`config.mk`:
```
export PLATFORM = ihp-sg13g2
export DESIGN_NAME = alu_design
export DESIGN_NICKNAME = d
export VERILOG_FILES = /design/src/rtl/alu_design.sv
export SDC_FILE = /design/constraint.sdc
export NUM_CORES = 1
export LEC_CHECK = 0
export BUFFER_PORTS_ARGS = -buffer_cell sg13g2_buf_4
export CAP_MARGIN = 30
export CORE_MARGIN = 17
export CORE_UTILIZATION = 62
export DETAILED_ROUTE_END_ITERATION = 7
export PLACE_DENSITY = 0.8
export SLEW_MARGIN = 20
export SYNTH_ARGS = -nofsm -noshare
export SYNTH_HDL_FRONTEND = slang
export SYNTH_SLANG_ARGS = --single-unit
```
`constraint.sdc`:
```
create_clock -name CLK -period 3.53 [get_ports CLK]
set_clock_uncertainty 0.05 [all_clocks]
set_input_delay 0.353 -clock CLK [delete_from_list [all_inputs] [get_ports CLK]]
set_output_delay 0.353 -clock CLK [all_outputs]
set_load 0.1 [all_outputs]
```
`src/rtl/alu_design.sv`:
```
// Registered ALU with arithmetic/logical modes, operand validity checking and a
// two-stage multiply path that stalls with the clock enable.
module alu_design #(
    parameter int DW = 8,
    parameter int CW = 4
) (
    input  logic            CLK,
    input  logic            RST,
    input  logic            CE,
    input  logic [1:0]      INP_VALID,
    input  logic            MODE,
    input  logic [CW-1:0]   CMD,
    input  logic [DW-1:0]   OPA,
    input  logic [DW-1:0]   OPB,
    input  logic            CIN,
    output logic [2*DW-1:0] RES,
    output logic            COUT,
    output logic            OFLOW,
    output logic            G,
    output logic            L,
    output logic            E,
    output logic            ERR
);

    localparam int SW = $clog2(DW);
    localparam logic [DW:0] ONE = (DW+1)'(1);

    int unsigned     cmd_i;
    logic [DW:0]     ext_a, ext_b, ext_c;
    logic [DW:0]     sum, diff;
    logic [2*DW-1:0] rot2;
    logic [DW-1:0]   log_res;
    logic            need_a, need_b, illegal, add_op, sub_op, is_mul, rot_err, op_ok;
    logic [DW:0]     mul_a_nxt, mul_b_nxt;
    logic [2*DW-1:0] nxt_res;
    logic            nxt_cout, nxt_oflow, nxt_g, nxt_l, nxt_e, nxt_err;

    logic            mul_pend;
    logic [DW:0]     mul_a, mul_b;

    assign cmd_i = 32'(CMD);
    assign ext_a = {1'b0, OPA};
    assign ext_b = {1'b0, OPB};
    assign ext_c = {{DW{1'b0}}, CIN};

    always_comb begin
        need_a    = 1'b0;
        need_b    = 1'b0;
        illegal   = 1'b0;
        add_op    = 1'b0;
        sub_op    = 1'b0;
        is_mul    = 1'b0;
        rot_err   = 1'b0;
        sum       = '0;
        diff      = '0;
        rot2      = '0;
        log_res   = '0;
        mul_a_nxt = '0;
        mul_b_nxt = '0;
        nxt_res   = '0;
        nxt_cout  = 1'b0;
        nxt_oflow = 1'b0;
        nxt_g     = 1'b0;
        nxt_l     = 1'b0;
        nxt_e     = 1'b0;
        nxt_err   = 1'b0;
        if (MODE) begin
            case (cmd_i)
                0:  begin need_a = 1'b1; need_b = 1'b1; add_op = 1'b1; sum = ext_a + ext_b; end
                1:  begin need_a = 1'b1; need_b = 1'b1; sub_op = 1'b1; diff = ext_a - ext_b; end
                2:  begin need_a = 1'b1; need_b = 1'b1; add_op = 1'b1; sum = ext_a + ext_b + ext_c; end
                3:  begin need_a = 1'b1; need_b = 1'b1; sub_op = 1'b1; diff = ext_a - ext_b - ext_c; end
                4:  begin need_a = 1'b1; add_op = 1'b1; sum = ext_a + ONE; end
                5:  begin need_a = 1'b1; sub_op = 1'b1; diff = ext_a - ONE; end
                6:  begin need_b = 1'b1; add_op = 1'b1; sum = ext_b + ONE; end
                7:  begin need_b = 1'b1; sub_op = 1'b1; diff = ext_b - ONE; end
                8:  begin
                    need_a = 1'b1; need_b = 1'b1;
                    nxt_g  = (OPA > OPB);
                    nxt_l  = (OPA < OPB);
                    nxt_e  = (OPA == OPB);
                end
                9:  begin need_a = 1'b1; need_b = 1'b1; is_mul = 1'b1; mul_a_nxt = ext_a + ONE; mul_b_nxt = ext_b + ONE; end
                10: begin need_a = 1'b1; need_b = 1'b1; is_mul = 1'b1; mul_a_nxt = {1'b0, OPA[DW-2:0], 1'b0}; mul_b_nxt = ext_b; end
                default: illegal = 1'b1;
            endcase
        end else begin
            case (cmd_i)
                0:  begin need_a = 1'b1; need_b = 1'b1; log_res = OPA & OPB; end
                1:  begin need_a = 1'b1; need_b = 1'b1; log_res = ~(OPA & OPB); end
                2:  begin need_a = 1'b1; need_b = 1'b1; log_res = OPA | OPB; end
                3:  begin need_a = 1'b1; need_b = 1'b1; log_res = ~(OPA | OPB); end
                4:  begin need_a = 1'b1; need_b = 1'b1; log_res = OPA ^ OPB; end
                5:  begin need_a = 1'b1; need_b = 1'b1; log_res = ~(OPA ^ OPB); end
                6:  begin need_a = 1'b1; log_res = ~OPA; end
                7:  begin need_b = 1'b1; log_res = ~OPB; end
                8:  begin need_a = 1'b1; log_res = OPA >> 1; end
                9:  begin need_a = 1'b1; log_res = OPA << 1; end
                10: begin need_b = 1'b1; log_res = OPB >> 1; end
                11: begin need_b = 1'b1; log_res = OPB << 1; end
                // Rotation by shifting a doubled copy; the wrapped bits land in the kept half.
                12: begin
                    need_a = 1'b1; need_b = 1'b1;
                    rot2    = {OPA, OPA} << OPB[SW-1:0];
                    log_res = rot2[2*DW-1:DW];
                    rot_err = |OPB[DW-1:SW];
                end
                13: begin
                    need_a = 1'b1; need_b = 1'b1;
                    rot2    = {OPA, OPA} >> OPB[SW-1:0];
                    log_res = rot2[DW-1:0];
                    rot_err = |OPB[DW-1:SW];
                end
                default: illegal = 1'b1;
            endcase
            nxt_res = {{DW{1'b0}}, log_res};
        end
        if (add_op) begin
            nxt_res  = {{(DW-1){1'b0}}, sum};
            nxt_cout = sum[DW];
        end
        if (sub_op) begin
            nxt_res   = {{DW{1'b0}}, diff[DW-1:0]};
            nxt_oflow = diff[DW];
        end
        op_ok   = !illegal && (!need_a || INP_VALID[0]) && (!need_b || INP_VALID[1]);
        nxt_err = rot_err;
        if (!op_ok) begin
            nxt_res   = '0;
            nxt_cout  = 1'b0;
            nxt_oflow = 1'b0;
            nxt_g     = 1'b0;
            nxt_l     = 1'b0;
            nxt_e     = 1'b0;
            nxt_err   = 1'b1;
            is_mul    = 1'b0;
        end
    end

    // A pending multiply owns the next enabled edge; any command offered then is dropped.
    always_ff @(posedge CLK) begin
        if (!RST) begin
            RES      <= '0;
            COUT     <= 1'b0;
            OFLOW    <= 1'b0;
            G        <= 1'b0;
            L        <= 1'b0;
            E        <= 1'b0;
            ERR      <= 1'b0;
            mul_pend <= 1'b0;
            mul_a    <= '0;
            mul_b    <= '0;
        end else if (CE) begin
            if (mul_pend) begin
                RES      <= (2*DW)'(mul_a) * (2*DW)'(mul_b);
                COUT     <= 1'b0;
                OFLOW    <= 1'b0;
                G        <= 1'b0;
                L        <= 1'b0;
                E        <= 1'b0;
                ERR      <= 1'b0;
                mul_pend <= 1'b0;
            end else if (INP_VALID != 2'b00) begin
                if (is_mul) begin
                    mul_pend <= 1'b1;
                    mul_a    <= mul_a_nxt;
                    mul_b    <= mul_b_nxt;
                end else begin
                    RES   <= nxt_res;
                    COUT  <= nxt_cout;
                    OFLOW <= nxt_oflow;
                    G     <= nxt_g;
                    L     <= nxt_l;
                    E     <= nxt_e;
                    ERR   <= nxt_err;
                end
            end
        end
    end

endmodule

```
==> After elaboration in Yosys (flattened, before gate mapping) <==
Cells that the tools add are included.
{ "word_totals": {"regBits": 41, "n_memories": 0, "mem_bits_rw": 0, "rom_bits": 0, "latchBits": 0} }
{ "classes": {"n_mul": 1, "n_reduce_logical": 23, "muxes": 69, "shift": 2, "div_mod_pow": 0, "n_eq_ne": 15, "n_addsub": 8, "n_lt_le_gt_ge": 2, "n_bitwise": 9} }
{ "op_table": {"columns": ["op", "count"], "rows": [
  ["8-bit one-hot mux with 14 select lines", 1],
  ["16-bit 2-to-1 mux", 6],
  ["9-bit one-hot mux with 4 select lines", 2],
  ["1-bit 2-to-1 mux", 53],
  ["8-bit inverter", 5],
  ["9-bit 2-to-1 mux", 4],
  ["9-bit one-hot mux with 2 select lines", 2],
  ["11-bit OR reduction", 3],
  ["32-bit logical NOT", 1],
  ["4-bit equality test (second input constant)", 6],
  ["8-bit by 1-bit adder with 9-bit output (second input constant)", 2],
  ["9-bit OR reduction", 2],
  ["8-bit by 1-bit subtractor with 9-bit output (second input constant)", 2],
  ["4-bit by 3-bit equality test with 1-bit output (second input constant)", 4],
  ["9-bit by 9-bit multiplier with 16-bit output", 1],
  ["16-bit by 3-bit left shift with 16-bit output", 1],
  ["16-bit by 3-bit >> shifter with 8-bit output", 1],
  ["14-bit OR reduction", 1],
  ["8-bit by 8-bit adder with 9-bit output", 1],
  ["9-bit by 1-bit adder with 9-bit output", 1],
  ["8-bit by 8-bit subtractor with 9-bit output", 1],
  ["9-bit by 1-bit subtractor with 9-bit output", 1],
  ["8-bit bitwise AND", 1],
  ["4-bit by 2-bit equality test with 1-bit output (second input constant)", 2],
  ["other kinds (18)", 25]
]} }

==> Logic depth before layout (Yosys ltp) <==
Gate-level depths: netlist of run 1.
{ "depth": {"word_depth": 12, "depth_mapped": 20} }

==> Worst setup path after synthesis of run 1 <==
No wires, ideal clock.
{ "synth_timing": {"path_kind": "reg-to-reg", "from": "reg mul_a[2]", "to": "reg RES[13]", "slack_ns": 0.829, "synth_period_minus_slack_ns": 2.701, "path_stages_with_launch": 19, "n_path_buf": 2, "t_arrival_ns": 2.529, "path_cell_list": "dfrbpq_1 buf_16 buf_16 a22oi_1 o21ai_1 xor2_1 xnor2_1 xnor2_1 xor2_1 nand3_1 a221oi_1 o21ai_1 a21o_1 a221oi_1 o21ai_1 a21o_1 a221oi_1 xnor2_1 o21ai_1"} }
{ "synth_between": {"elab_chain_len": 2} }
{ "synth_lines": {"columns": ["item", "line_no", "rtl"], "rows": [
  ["start, declared", "39", "logic [DW:0] mul_a, mul_b;"],
  ["start signal, assigned", "166", "mul_a <= mul_a_nxt;"],
  ["9-bit by 9-bit multiplier with 16-bit output", "155", "RES <= (2*DW)'(mul_a) * (2*DW)'(mul_b);"],
  ["16-bit 2-to-1 mux", "154", "if (mul_pend) begin"],
  ["end signal, assigned", "155", null],
  ["end signal, assigned", "169", "RES <= nxt_res;"],
  ["end, declared", "16", "output logic [2*DW-1:0] RES,"]
]} }
Every way passes these cells.
A chain may end at the register's enable or synchronous reset.

==> Worst setup path after layout of run 1 <==
{ "layout_timing": {"from": "reg mul_a[0]", "to": "reg RES[13]"} }
The elaborated chain is that of the path after synthesis.

==> impl_metrics.csv, run 1 <==
group,metric,value,unit
sta,worst_pin_slew,0.595,ns
clock_network,clk_latency,0.17,ns
setup_path,critPathBufInv,3,
clock_network,cts_hold_buf,0,
sta,max_freq,0.309,GHz
clock_network,cts_root_buffer,"buf_8",
global_route,grt_max_degree,9,
synth,synth_top_cell_by_area,"dfrbpq_1",
clock_network,htree_levels,3,
setup_path,critPathTopFamily,"compound AO/OA/AOI/OAI gates",
floorplanning,die_w,193,um
floorplanning,core,24500,sq um
cells_and_area,final_layout_size_suffix_gt1_frac,0.0440,
cells_and_area,num_antenna_cells,0,
cells_and_area,final_common_cell,"nand2_1",
cells_and_area,layout.nets,1522,
setup_path,crit_top_cell,"a221oi_1",
cells_and_area,fin_util,0.673,
placement,place_area,16200,sq um
setup_path,startpoint_type,"flip-flop",
synth,avgSynthCellArea,11.2,sq um
setup_path,arrival,3.23,ns
sta,min_period,3.24,ns
synth,yosysWarnings,1,
route,ant_nets,0,
floorplanning,die_area,37100,sq um
floorplanning,die_h,193,um
cells_and_area,finish.instance_area,16500,sq um
outcome,outcome,"complete, no violations",
placement,hpwl,30300,um
setup_path,critPathKind,"flip-flop to flip-flop",
route,drc_errors,0,
route,metal4_wirelength,4400,um
run,timing.max_cap.violations,0,
setup_path,end_kind,"flip-flop",
cells_and_area,final.fill_count,1362,
setup_path,slowest_delay,0.29,ns
global_route,grt_pass1_vias,9352,
synth,seq_area_frac_synth,0.129,
setup_path,crit_required,3.52,ns
route,finalWirelength,36300,um
setup_path,path_cells,"buf_1 -> buf_1 -> nand3b_1 -> a21oi_1 -> a221oi_1 -> xnor2_1 -> xor2_1 -> nand3_1 -> a221oi_1 -> o21ai_1 -> buf_8 -> a21o_1 -> a221oi_1 -> o21ai_1 -> a21o_1 -> a221oi_1 -> xnor2_1 -> o21ai_1",
sta,fin_setup_tns,0,ns
synth,synth_top_area_share,0.129,
sta,rsz0062_at_grt,"no",
clock_network,cts_sinks,41,
synth,ys_ff_latch,41,
route,post_drt_wl_per_cell,24.2,um
clock_network,cts_resized,0,
synth,synthCells,1390,
worst_hold_path,worstHoldPathType,"flip-flop to flip-flop",
floorplanning,ioPinCount,49,
clock_network,cts.reportedPaths.clkPinSlew,0.03,ns
sta,drv_slew,0,
setup_path,cp_slowest_cell,"xnor2_1",
floorplanning,start_util,0.637,
global_route,grt_pass1_wl,57700,um
power,powerDensity,83.0,nW/um^2
global_route,track_usage,0.129,
floorplanning,taps,0,
power,finalPower,1.37,mW
cells_and_area,final_cell_mix,"nand2_1 (168), nor2_1 (157), o21ai_1 (133)",
sta,drv_fanout,0,
power,leakagePower,566,nW
route,vias_per_cell,6.79,
clock_network,tritoncts,"done",
clock_network,cts_buffers,9,
clock_network,cts_buffer_depth,2,
route,drtIter0Drc,869,
synth,synth.area.top_cells,"dfrbpq_1 (13%), xnor2_1 (11%), nand2_1 (7.8%)",
sta,slew_headroom,0.763,
route,via_count,10200,
sta,hold-worst-slack,0.249,ns
global_route,grt_antenna_before_repair,0,
synth,yosysUniqueCellTypes,35,
floorplanning,row_count,41,
route,drt_first_pass_iters,8,
power,peakVddDrop,2.56,mV
sta,fin_crit_sh,0.918,
global_route,gr-total-overflow,0,
route,metal2_length,17400,um
route,dr_wl_metal3,14400,um
placement,place_congestion,0.586,
clock_network,cts_setup_buffers,0,
synth,syn_area,15600,sq um
sta,hold_viol,0,
cells_and_area,area_growth,5.66,%
setup_path,crit_path_max_fanout,8,
sta,setup_violations,0,
placement,port-buffer-count,48,
[final timing paths]
path | start | to | slack (ns) | depth (start not counted)
setup / recovery | mul_a[0] | RES[13] | 0.29 | 18
hold / removal | RES[6] | RES[6] | 0.25 | 2
hold reg to reg | RES[6] | RES[6] | 0.25 | 2
setup reg to reg | mul_a[0] | RES[13] | 0.29 | 18
[tightest hold or removal path, cell delays in order (launching register included)]
cell,delay [ns]
dfrbpq_1,0.18
nand2_1,0.04
a21oi_1,0.05
[registers in the layout, indices dropped and copies added, names as in the netlist]
| signal | cells |
|---|---|
| COUT | 1 |
| mul_a | 9 |
| mul_pend | 1 |
| E | 1 |
| G | 1 |
| mul_b | 9 |
| L | 1 |
| RES | 16 |
| OFLOW | 1 |
| ERR | 1 |
[where the power goes]
group	switching [mW]	internal, mW
logic	0.252	0.145
clock network	0.134	0.193
registers	0.00331	0.638
[final cells by class]
type / count / area [sq um] / area share
sequential: 41 / 2010 / 0.122
clock inverter: 7 / 38.1 / 0.00231
clock buffer: 9 / 212 / 0.0129
timing repair buffer: 181 / 1690 / 0.102
multi-input combinational: 1181 / 12000 / 0.729
tie: 41 / 298 / 0.0181
inverter: 40 / 218 / 0.0132
[metal layers]
metal | GRT usage | share of wire
Metal2 | 0.336 | 0.48
Metal3 | 0.181 | 0.40
Metal4 | 0.0189 | 0.12
Metal5 | 0 | 0.0037
[synthesized netlist by cell type, drive strengths merged]
cell    count
and4        2
nor3       47
tiehi       1
inv        40
buf       127
nand4      23
mux4        2
a21o       34
xnor2     116
nor2b      32
nor4        7
nor2      157
mux2       33
a221oi     42
a22oi      49
or2        29
and3        8
xor2       46
nand2b     30
a21oi     114
o21ai     133
or4         2
nand2     170
or3        10
nand3b     12
dfrbpq     41
and2       39
nand3      44
[per-stage QoR]
stage / cells / worst slack (ns)
3_3_place_gp: 1483 / 0.448
4_1_cts: 1499 / 0.289
3_5_place_dp: 1483 / 0.295
2_1_floorplan: 1430 / 0.829
5_1_grt: 1500 / 0.00756
6_report: 1500 / 0.291
[logic make-up after synthesis]
kind of cell,count (synthesis),share of synthesized area
AOI/OAI and AO/OA,372,0.245
muxes,35,0.0433
xor gates and xnor gates,162,0.151
buffers and inverters,167,0.100
other,1,0.000466
and+or+nand+nor,612,0.331
DFF,41,0.129
Power figures use the tool's default switching activity.
==> inputs of run 2 (changes only) <==
REMOVE_ABC_BUFFERS = 1   (was default)
==> impl_metrics.csv, run 2 (synthesis results as in run 1) <==
group,metric,value,unit
outcome,outcome,"complete, no violations",
cells_and_area,reg_top3,"RES: 16 flops, mul_a: 9 flops, mul_b: 9 flops",
cells_and_area,final_common_cell,"nand2_1",
global_route,gr-total-overflow,0,
floorplanning,die_h,193,um
worst_hold_path,hold_end,"RES[15]",
sta,slew_headroom,0.773,
placement,hpwl,30200,um
setup_path,crit_required,3.53,ns
placement,port-buffer-count,48,
cells_and_area,register_area,2010,sq um
clock_network,cts_resized,0,
setup_path,startpoint,"mul_a[2]",
worst_hold_path,min_from,"RES[15]",
sta,drv_slew,0,
sta,worst_pin_slew,0.569,ns
floorplanning,start_util,0.637,
worst_hold_path,worstHoldPathType,"flip-flop to flip-flop",
route,vias_per_cell,6.76,
cells_and_area,area_growth,5.56,%
clock_network,cts_root_buffer,"buf_8",
clock_network,cts_hold_buf,0,
global_route,grt_pass1_vias,9175,
route,post_drt_wl_per_cell,24.2,um
sta,max_freq,0.309,GHz
sta,hold_viol,0,
setup_path,crit_path_max_fanout,8,
route,finalWirelength,36300,um
power,finalPower,1.36,mW
floorplanning,die_w,193,um
power,leakagePower,565,nW
cells_and_area,final_layout_size_suffix_gt1_frac,0.0406,
global_route,grt_pass1_wl,57800,um
setup_path,end_kind,"flip-flop",
setup_path,startpoint_type,"flip-flop",
sta,drv_fanout,0,
cells_and_area,final_cell_mix,"nand2_1 (168), nor2_1 (157), buf_1 (134)",
setup_path,rr_worst_depth,17,
floorplanning,ioPinCount,49,
clock_network,cts_buffers,9,
global_route,track_usage,0.131,
clock_network,cts_setup_buffers,0,
sta,fin_crit_sh,0.918,
power,powerDensity,82.7,nW/um^2
clock_network,clk_latency,0.17,ns
sta,rsz0062_at_grt,"no",
cells_and_area,num_antenna_cells,0,
floorplanning,die_area,37100,sq um
run,timing.max_cap.violations,0,
power,peakVddDrop,3.47,mV
placement,place_congestion,0.616,
cells_and_area,regMostFlops,"RES",
setup_path,r2r_start,"mul_a[2]",
sta,setup_violations,0,
cells_and_area,largest_register_ffs,16,
floorplanning,row_count,41,
route,drc_errors,0,
setup_path,arrival,3.24,ns
cells_and_area,final.fill_count,1375,
clock_network,htree_levels,3,
setup_path,r2r-end,"RES[13]",
global_route,grt_max_degree,9,
cells_and_area,multi_input_area,12000,sq um
route,drt_first_pass_iters,5,
route,via_count,10100,
setup_path,critPathKind,"flip-flop to flip-flop",
clock_network,cts_buffer_depth,2,
setup_path,regToRegSetupSlack,0.29,ns
global_route,grt_antenna_before_repair,0,
sta,min_period,3.24,ns
worst_hold_path,min_path_cells,2,
route,drtIter0Drc,999,
clock_network,cts.reportedPaths.clkPinSlew,0.03,ns
sta,fin_setup_tns,0,ns
clock_network,tritoncts,"done",
cells_and_area,layout.nets,1523,
floorplanning,taps,0,
clock_network,cts_sinks,41,
floorplanning,core,24500,sq um
route,ant_nets,0,
## run 2: changes by cell type in the layout (fill, tap and decap cells not counted)
cell   delta
buf_1     +6
buf_2     -4
buf_8     -1
## run 2: cell type report
class	count	share of cell area
clock buffers	9	0.0129
clock inverters	7	0.00232
inverters	40	0.0132
multi-input cells	1181	0.730
flip-flops and latches	41	0.122
tie cells	41	0.0181
repair buffers	182	0.102
## run 2: metal layers
layer | routed length [um] | share of wire | GRT usage | vias to the layer above
Metal5 | 30 | 0.00083 | 0 | -
Metal4 | 3890 | 0.11 | 0.0132 | 10
Metal3 | 14600 | 0.40 | 0.182 | 582
Metal2 | 17800 | 0.49 | 0.347 | 4558
Metal1 | - | - | - | 4993
## run 2: critical path, stage by stage, from the launching register on
cell and delay (ns):
dfrbpq_1 0.25, buf_1 0.19, nand2_1 0.15, o21ai_1 0.18, xnor2_1 0.14, xnor2_1 0.16
xor2_1 0.24, xor2_1 0.18, o21ai_1 0.12, a221oi_1 0.15, o21ai_1 0.21, a21o_1 0.18
a221oi_1 0.22, o21ai_1 0.20, a21o_1 0.16, a221oi_1 0.15, xnor2_1 0.11, o21ai_1 0.08
## run 2: worst max-delay path by stage
stage	endpoint	slack, ns	cells after the start
after floorplan	RES[13]	0.66	16
after global placement	RES[13]	0.41	16
after detailed placement	RES[13]	0.34	17
after CTS	RES[13]	0.32	17
after global routing	RES[13]	0.05	17
final	RES[13]	0.29	17
## run 2: metrics by stage
step / hold slack [ns] / instances / setup slack [ns] / cell area (sq um) / util
finish: 0.255 / 1501 / 0.290 / 16400 / 0.672
global route: 0.274 / 1501 / 0.0488 / 16400 / 0.672
CTS: 0.258 / 1501 / 0.323 / 16400 / 0.672
detailed placement: 0.240 / 1485 / 0.343 / 16200 / 0.662
global placement: 0.238 / 1485 / 0.409 / 16200 / 0.662
floorplan: 0.335 / 1303 / 0.656 / 14500 / -
## run 2: report_power, final
part | internal, mW | switching (mW)
sequential | 0.639 | 0.00359
combinational | 0.145 | 0.250
clock | 0.193 | 0.129
total | 0.977 | 0.383
==> inputs of run 3 (changes only) <==
BUFFER_PORTS_ARGS = default   (was -buffer_cell sg13g2_buf_4)
DONT_BUFFER_PORTS = 1   (was default)
PLACE_DENSITY = 0.78   (was 0.8)
==> impl_metrics.csv, run 3 (synthesis results as in run 1) <==
group,metric,value,unit
floorplanning,row_count,41,
sta,max_freq,0.313,GHz
sta,fin_crit_sh,0.905,
cells_and_area,largest_register_ffs,16,
setup_path,startpoint_type,"flip-flop",
setup_path,critPathBufInv,1,
setup_path,cp_slowest_cell,"a221oi_1",
clock_network,cts_resized,0,
outcome,outcome,"complete, no violations",
placement,hpwl,28000,um
setup_path,crit_path_max_fanout,8,
setup_path,r2r-end,"RES[15]",
global_route,gr-total-overflow,0,
cells_and_area,fin_cells,1405,
cells_and_area,area_growth,-1.12,%
floorplanning,die_w,193,um
clock_network,cts_root_buffer,"buf_8",
setup_path,arrival,3.18,ns
setup_path,crit_required,3.51,ns
floorplanning,start_util,0.637,
floorplanning,taps,0,
route,drtIter0Drc,1024,
clock_network,cts_hold_buf,0,
placement,place_congestion,0.560,
setup_path,slowest_delay,0.28,ns
sta,min_period,3.19,ns
global_route,grt_antenna_before_repair,0,
run,timing.max_cap.violations,0,
setup_path,critPathKind,"flip-flop to flip-flop",
cells_and_area,reg_top3,"RES: 16 flops, mul_a: 9 flops, mul_b: 9 flops",
route,finalWirelength,35300,um
power,finalPower,1.28,mW
global_route,grt_pass1_wl,55800,um
floorplanning,ioPinCount,49,
route,post_drt_wl_per_cell,25.1,um
setup_path,critPathTopFamily,"compound AO/OA/AOI/OAI gates",
cells_and_area,register_area,2010,sq um
setup_path,r2r_start,"mul_b[2]",
global_route,track_usage,0.126,
route,vias_per_cell,6.97,
route,drt_first_pass_iters,5,
setup_path,startpoint,"mul_b[2]",
placement,port-buffer-count,0,
cells_and_area,regMostFlops,"RES",
cells_and_area,fin_util,0.629,
cells_and_area,final_common_cell,"nand2_1",
setup_path,rr_worst_depth,17,
setup_path,end_kind,"flip-flop",
floorplanning,core,24500,sq um
clock_network,cts_buffers,9,
sta,setup_violations,0,
clock_network,htree_levels,3,
cells_and_area,num_antenna_cells,0,
setup_path,regToRegSetupSlack,0.34,ns
floorplanning,die_h,193,um
sta,rsz0062_at_grt,"no",
setup_path,path_depth,17,
cells_and_area,final_cell_mix,"nand2_1 (168), nor2_1 (157), o21ai_1 (133)",
sta,drv_slew,0,
clock_network,tritoncts,"done",
global_route,grt_max_degree,45,
cells_and_area,final_layout_size_suffix_gt1_frac,0.0114,
power,powerDensity,83.2,nW/um^2
setup_path,path_cells,"buf_1 -> a22oi_1 -> o21ai_1 -> xor2_1 -> xnor2_1 -> xnor2_1 -> xor2_1 -> nand3_1 -> a221oi_1 -> o21ai_1 -> a21o_1 -> a221oi_1 -> nor4_1 -> a21o_1 -> a221oi_1 -> a21oi_1 -> o21ai_1",
cells_and_area,multi_input_area,12000,sq um
sta,drv_fanout,0,
sta,worst_pin_slew,0.543,ns
placement,dp_cells,1385,
cells_and_area,layout.nets,1427,
power,leakagePower,608,nW
global_route,grt_pass1_vias,8850,
clock_network,clk_latency,0.17,ns
clock_network,cts_sinks,41,
clock_network,cts.reportedPaths.clkPinSlew,0.03,ns
route,drc_errors,0,
sta,hold_viol,0,
setup_path,endpoint,"RES[15]",
sta,slew_headroom,0.783,
floorplanning,die_area,37100,sq um
power,peakVddDrop,2.30,mV
worst_hold_path,worstHoldPathType,"primary input to flip-flop",
cells_and_area,final.fill_count,1439,
route,via_count,9788,
clock_network,cts_buffer_depth,2,
sta,fin_setup_tns,0,ns
route,ant_nets,0,
==> run 3: worst register-to-register path, stage delays in order, from the launching register on <==
cell and delay, ns:
dfrbpq_1 0.24, buf_1 0.18, a22oi_1 0.11, o21ai_1 0.24, xor2_1 0.19, xnor2_1 0.12
xnor2_1 0.15, xor2_1 0.20, nand3_1 0.15, a221oi_1 0.19, o21ai_1 0.17, a21o_1 0.17
a221oi_1 0.28, nor4_1 0.13, a21o_1 0.13, a221oi_1 0.16, a21oi_1 0.08, o21ai_1 0.12
==> run 3: worst min-delay path by stage <==
| stage | depth (start not counted) | slack (ns) | start | end |
|---|---|---|---|---|
| finish | 2 | 0.22 | RST | RES[4] |
| global route | 2 | 0.21 | RST | RES[4] |
| CTS | 2 | 0.20 | RST | RES[4] |
| detailed placement | 2 | 0.29 | mul_b[4] | mul_b[4] |
| global placement | 2 | 0.28 | mul_a[3] | mul_a[3] |
| floorplan | 2 | 0.33 | mul_b[3] | mul_b[3] |
==> run 3: what timing repair did <==
item                       4_1_cts  5_1_grt
setup endpoints to repair        0        2
hold endpoints to repair         0        0
setup buffers                    0        4
==> run 3: layout make-up <==
cell class	instances	share of cell area
clock inverter	7	0.00247
inverter	40	0.0141
timing repair buffer	86	0.0409
multi-input combinational	1181	0.779
tie	41	0.0193
sequential	41	0.130
clock buffer	9	0.0138
==> run 3: layer usage <==
| layer | wire [um] | vias up | part of all wire | GRT usage |
|---|---|---|---|---|
| Metal5 | 40 | - | 0.0011 | 0 |
| Metal3 | 14400 | 589 | 0.41 | 0.178 |
| Metal2 | 16700 | 4394 | 0.47 | 0.328 |
| Metal4 | 4240 | 10 | 0.12 | 0.0142 |
| Metal1 | - | 4795 | - | - |
==> run 3: report_power, final <==
part	switching [mW]	internal, mW
combinational	0.169	0.117
sequential	0.0273	0.638
clock	0.136	0.193
==> run 3: metrics by stage <==
step           instance area (sq um)  hold WS [ns]  setup WS [ns]
2_1_floorplan                  14500         0.335          0.656
5_1_grt                        15400         0.205        0.00627
4_1_cts                        15400         0.204          0.190
6_report                       15400         0.220          0.337
3_3_place_gp                   15100         0.283          0.410
3_5_place_dp                   15100         0.288          0.207
